<file path="src/rtl/sclk_generator.sv">
// Serial clock burst generator with per-transaction half period, CPOL and CPHA.
// Edge strobes lead output_clk transitions by one clk cycle.
module sclk_generator #(
   parameter int HP_WIDTH  = 8,
   parameter int CNT_WIDTH = 8
) (
   input  logic                 clk,
   input  logic                 rst,
   input  logic                 trigger,
   input  logic                 abort,
   input  logic [HP_WIDTH-1:0]  half_period,
   input  logic [CNT_WIDTH-1:0] num_cycles,
   input  logic                 cpol,
   input  logic                 cpha,
   output logic                 output_clk,
   output logic                 busy,
   output logic                 done,
   output logic                 pre_leading_edge,
   output logic                 pre_trailing_edge,
   output logic                 sample_strobe,
   output logic                 shift_strobe
);

   typedef enum logic {
      IDLE,
      RUN
   } state_t;

   state_t               state_q, state_d;
   logic [HP_WIDTH-1:0]  hp_q, hp_d;
   logic [CNT_WIDTH-1:0] n_q, n_d;
   logic                 cpol_q, cpol_d;
   logic                 cpha_q, cpha_d;
   logic [HP_WIDTH-1:0]  phase_q, phase_d;
   logic [CNT_WIDTH:0]   edges_q, edges_d;
   logic                 clk_out_q, clk_out_d;
   logic                 done_q, done_d;

   logic run;
   logic accept;
   logic last_phase;
   logic last_edge;
   logic lead;
   logic trail;

   assign run        = (state_q == RUN);
   assign accept     = (state_q == IDLE) && trigger && !abort;
   assign last_phase = (phase_q == hp_q - 1'b1);
   // edges_q is one bit wider than n_q, so 2N always fits
   assign last_edge  = ((edges_q + 1'b1) == {n_q, 1'b0});

   always_comb begin
      state_d   = state_q;
      hp_d      = hp_q;
      n_d       = n_q;
      cpol_d    = cpol_q;
      cpha_d    = cpha_q;
      phase_d   = phase_q;
      edges_d   = edges_q;
      clk_out_d = clk_out_q;
      done_d    = 1'b0;
      unique case (state_q)
         IDLE: begin
            if (accept) begin
               hp_d      = (half_period == '0) ?
                           HP_WIDTH'(1) : half_period;
               n_d       = num_cycles;
               cpol_d    = cpol;
               cpha_d    = cpha;
               clk_out_d = cpol;
               phase_d   = '0;
               edges_d   = '0;
               if (num_cycles != '0) begin
                  state_d = RUN;
               end else begin
                  done_d = 1'b1;
               end
            end
         end
         RUN: begin
            if (abort) begin
               state_d   = IDLE;
               clk_out_d = cpol_q;
            end else if (last_phase) begin
               phase_d   = '0;
               clk_out_d = ~clk_out_q;
               edges_d   = edges_q + 1'b1;
               if (last_edge) begin
                  state_d   = IDLE;
                  done_d    = 1'b1;
                  clk_out_d = cpol_q;
               end
            end else begin
               phase_d = phase_q + 1'b1;
            end
         end
         default: begin
            state_d = IDLE;
         end
      endcase
   end

   always_ff @(posedge clk) begin
      if (rst) begin
         state_q   <= IDLE;
         hp_q      <= '0;
         n_q       <= '0;
         cpol_q    <= 1'b0;
         cpha_q    <= 1'b0;
         phase_q   <= '0;
         edges_q   <= '0;
         clk_out_q <= 1'b0;
         done_q    <= 1'b0;
      end else begin
         state_q   <= state_d;
         hp_q      <= hp_d;
         n_q       <= n_d;
         cpol_q    <= cpol_d;
         cpha_q    <= cpha_d;
         phase_q   <= phase_d;
         edges_q   <= edges_d;
         clk_out_q <= clk_out_d;
         done_q    <= done_d;
      end
   end

   assign lead  = run && last_phase && (clk_out_q == cpol_q);
   assign trail = run && last_phase && (clk_out_q != cpol_q);

   assign output_clk        = clk_out_q;
   assign busy              = run;
   assign done              = done_q;
   assign pre_leading_edge  = lead;
   assign pre_trailing_edge = trail;
   assign sample_strobe     = cpha_q ? trail : lead;
   assign shift_strobe      = cpha_q ? lead : trail;

endmodule
</file>
<file path="config.mk">
export PLATFORM = ihp-sg13g2
export DESIGN_NAME = sclk_generator
export DESIGN_NICKNAME = d
export VERILOG_FILES = /design/src/rtl/sclk_generator.sv
export SDC_FILE = /design/constraint.sdc
export NUM_CORES = 1
export LEC_CHECK = 0
export BUFFER_PORTS_ARGS = -buffer_cell sg13g2_buf_2
export CORE_AREA = 30 30 121 133
export DETAILED_ROUTE_END_ITERATION = 8
export DIE_AREA = 0 0 151 163
export PLACE_DENSITY = 0.7
export SYNTH_ARGS = -nofsm -noshare
export SYNTH_HDL_FRONTEND = slang
export SYNTH_SLANG_ARGS = --single-unit
</file>
<file path="constraint.sdc">
create_clock -name clk -period 2.54 [get_ports clk]
set_input_delay 0.254 -clock clk [delete_from_list [all_inputs] [get_ports clk]]
set_output_delay 0.254 -clock clk [all_outputs]
set_load 0.03 [all_outputs]
</file>
==> impl_metrics.py <==
metrics = {
    "clocking": {
        "clk_latency_ns": 0.23,
        "cts-hold-fix-buffers": 0,
        "tritoncts": "built",
        "htreeDepth": 3,
        "clk_pin_slew_worst_paths_ns": 0.04,
        "post-cts-setup-buffers": 0,
        "cts_sinks": 38,
        "clockRootBuffer": "buf_4",
        "cts_buffers": 9,
        "cts_buffer_depth": 2,
        "cts_resized": 0,
    },
    "drt": {
        "vias": 2195,
        "ant_nets": 0,
        "routed_wl_um": 7960,
        "drc": 0,
        "drt_iter0_drc": 88,
        "wire_per_inst_um": 20.8,
        "dr.pass1.iters": 4,
        "via_per_inst": 5.73,
    },
    "run_status": {
        "status": "finished clean",
    },
    "die": {
        "top_level_ports": 29,
        "initial_core_util_pct": 47.8,
        "nWellTaps": 0,
        "die_x_um": 151,
        "die_area_mm2": 0.0246,
        "core_mm2": 0.00926,
        "fp-row-count": 27,
        "die-height_um": 163,
    },
    "setup_path": {
        "path_cells": "buf_1 > or4_1 > o21ai_1 > and4_1 > o21ai_1 > nand2b_2 > nor2_1 > and2_1 > buf_2",
        "worst-path-max-fanout": 7,
        "cp.required_ns": 2.29,
        "crit_start": "hp_q[1]",
        "worstPathBufferInverterCount": 2,
        "r2r-start": "hp_q[1]",
        "setup.worst_path.start_class": "flop",
        "cp_slowest_stage_delay_ns": 0.23,
        "crit_arrival_ns": 1.63,
        "crit_type": "reg -> out",
        "crit_top_cell": "o21ai_1",
        "r2r_slack_ns": 0.86,
        "endpoint_kind": "output pin",
        "rr_worst_depth": 8,
        "r2r_end": "edges_q[4]",
        "cp_slowest_cell": "or4_1",
        "path_delay_family": "simple AND/OR/NAND/NOR gates",
    },
    "yosys": {
        "syn_inst": 304,
        "ys_ff_latch": 38,
        "synth-seq-area-share_pct": 42.1,
        "synth_cell_types": 33,
        "ys_warn_count": 1,
        "syn_avg_cell_area_um2": 14.6,
        "synth_area_mm2": 0.00443,
    },
    "timing": {
        "setup_viol": 0,
        "setup_ws_ns": 0.657,
        "rsz0062_at_grt": "no",
        "skew_ns": 0.00449,
        "drv_fanout": 0,
        "maxSlewViolCount": 0,
        "relSlewSlack_pct": 82.7,
        "max_freq_mhz": 531,
        "period_share_pct": 74.1,
        "worstMarginPinSlew_ns": 0.433,
        "final_hold_viol_count": 0,
        "period_needed_ns": 1.88,
        "fin_tns_setup_ns": 0,
    },
    "min_path": {
        "hold_path.class": "in -> reg",
        "holdPathStages": 3,
        "min_from": "num_cycles[1]",
        "hold_end": "n_q[1]",
    },
    "finish": {
        "fin_nets": 405,
        "layout.cells.non_filler": 383,
        "drive_above_1_share_pct": 11.5,
        "area_delta_synth_final_pct": 14.8,
        "diodes": 0,
        "nFillCells": 564,
    },
    "global_routing": {
        "antenna_found_initial": 0,
        "grt_pass1_vias": 2171,
        "grt_max_degree": 9,
        "overflow": 0,
        "grt_pass1_wl_um": 12800,
        "grt_usage_pct": 4.64,
    },
    "power_and_ir_drop": {
        "power.density_mw_per_mm2": 243,
        "total_power_mw": 1.23,
        "p_leak_nw": 272,
        "switching_share_pct": 18.0,
        "clkPwrFrac_pct": 22.0,
        "max-vdd-ir-drop_v": 0.00205,
        "power_frac_seq_pct": 68.6,
        "power_switching_uw": 222,
        "internal_power_mw": 1.01,
        "pwr-share-comb_pct": 9.4,
    },
    "flow_run": {
        "cap_violations": 0,
    },
    "place": {
        "placed_cells": 372,
        "port_buffers": 28,
        "dp_slack_ns": 0.893,
        "place.gp.congestion": 0.517,
        "hpwl_um": 6330,
    },
}
## cells by family (layout without fill, tap and decap cells)
logic type	after synthesis	after routing	synth area share, %
and+or+nand+nor	155	155	31.4
AOI/OAI and AO/OA	62	62	13.9
DFF	38	38	42.1
buffers and inverters	24	66	4.14
xor gates and xnor gates	19	19	6.23
muxes	5	5	2.05
other	1	38	0.164
## final cells by class
cell class	instances	area, um^2	share of cell area [%]
Clock inverter	2	10.9	0.214
Sequential cell	38	1860	36.6
Timing Repair Buffer	43	363	7.14
Multi-Input combinational cell	241	2370	46.7
Clock buffer	9	131	2.57
Tie cell	38	276	5.43
Inverter	12	65.3	1.29
## worst register-to-register path: stages (launching register included)
cell and delay (ns):
dfrbpq_1 0.19, buf_1 0.13, nor4_2 0.20, nand4_1 0.15, a22oi_1 0.11, or3_1 0.14
nand4_1 0.38, a21oi_1 0.17, a21o_1 0.10
## cell usage in the layout, fill, tap and decap left out, drive strengths merged, types with 12 or more instances in the layout
master / synthesis / routed
o21ai: 17 / 17
dfrbpq: 38 / 38
xnor2: 12 / 12
nor2: 16 / 16
nand2: 58 / 58
a21oi: 32 / 32
nor3: 12 / 12
buf: 12 / 52
tiehi: 1 / 38
inv: 12 / 14
## synth_stat cells
library cell / count / share of area (%)
a21o_1: 9 / 2.6
a21oi_1: 30 / 6.2
a21oi_2: 2 / 0.66
a221oi_1: 1 / 0.33
a22oi_1: 3 / 0.74
and2_1: 10 / 2.1
and3_1: 2 / 0.57
and3_2: 1 / 0.29
and4_1: 4 / 1.3
buf_1: 9 / 1.5
buf_4: 2 / 0.66
buf_8: 1 / 0.53
dfrbpq_1: 38 / 42
inv_1: 12 / 1.5
mux2_1: 5 / 2.1
nand2_1: 58 / 9.5
nand2b_1: 9 / 1.8
nand2b_2: 1 / 0.33
nand3_1: 10 / 2.1
nand3b_1: 2 / 0.57
nand4_1: 9 / 2.2
nor2_1: 16 / 2.6
nor2b_1: 5 / 1.0
nor3_1: 12 / 2.5
nor4_1: 5 / 1.2
nor4_2: 3 / 1.5
o21ai_1: 17 / 3.5
or2_1: 6 / 1.2
or3_1: 1 / 0.29
or4_1: 1 / 0.33
tiehi: 1 / 0.16
xnor2_1: 12 / 3.9
xor2_1: 7 / 2.3
## power by group through the flow
stage                     logic (mW)  registers [mW]  clock network [mW]
after global routing           0.130           0.847               0.306
after detailed placement       0.115           0.856                   0
final                          0.116           0.846               0.271
after floorplan               0.0807           0.854                   0
after CTS                      0.116           0.846               0.283
after global placement         0.113           0.856                   0
## per-stage QoR
step	utilization (%)	instance area, um^2	hold WS [ns]
CTS	54.9	5080	0.188
finish	54.9	5080	0.200
detailed placement	53.3	4940	0.301
floorplan	-	4690	0.283
global placement	53.3	4940	0.295
global route	54.9	5080	0.182
## how the worst max path moves through the flow
stage                             endpoint  slack, ns  cells past startpoint
after detailed placement        edges_q[8]       0.89                      9
after floorplan              sample_strobe       0.97                      8
after global placement       sample_strobe       0.95                      9
after CTS                 pre_leading_edge       0.64                      9
after global routing      pre_leading_edge       0.51                      9
final                         shift_strobe       0.66                      9
## state kept, by name, summed over array words and instances, names as in the netlist
| signal | flops |
|---|---|
| edges_q | 9 |
| n_q | 8 |
| output_clk | 1 |
| phase_q | 8 |
| done | 1 |
| busy | 1 |
| cpol_q | 1 |
| cpha_q | 1 |
| hp_q | 8 |
## layer usage
metal,routed length [um],vias up,GRT usage [%]
Metal1,-,1198,-
Metal2,3900,973,11.0
Metal3,3960,24,7.86
Metal4,102,0,0
Metal5,0,-,0
Power figures use the tool's default switching activity.
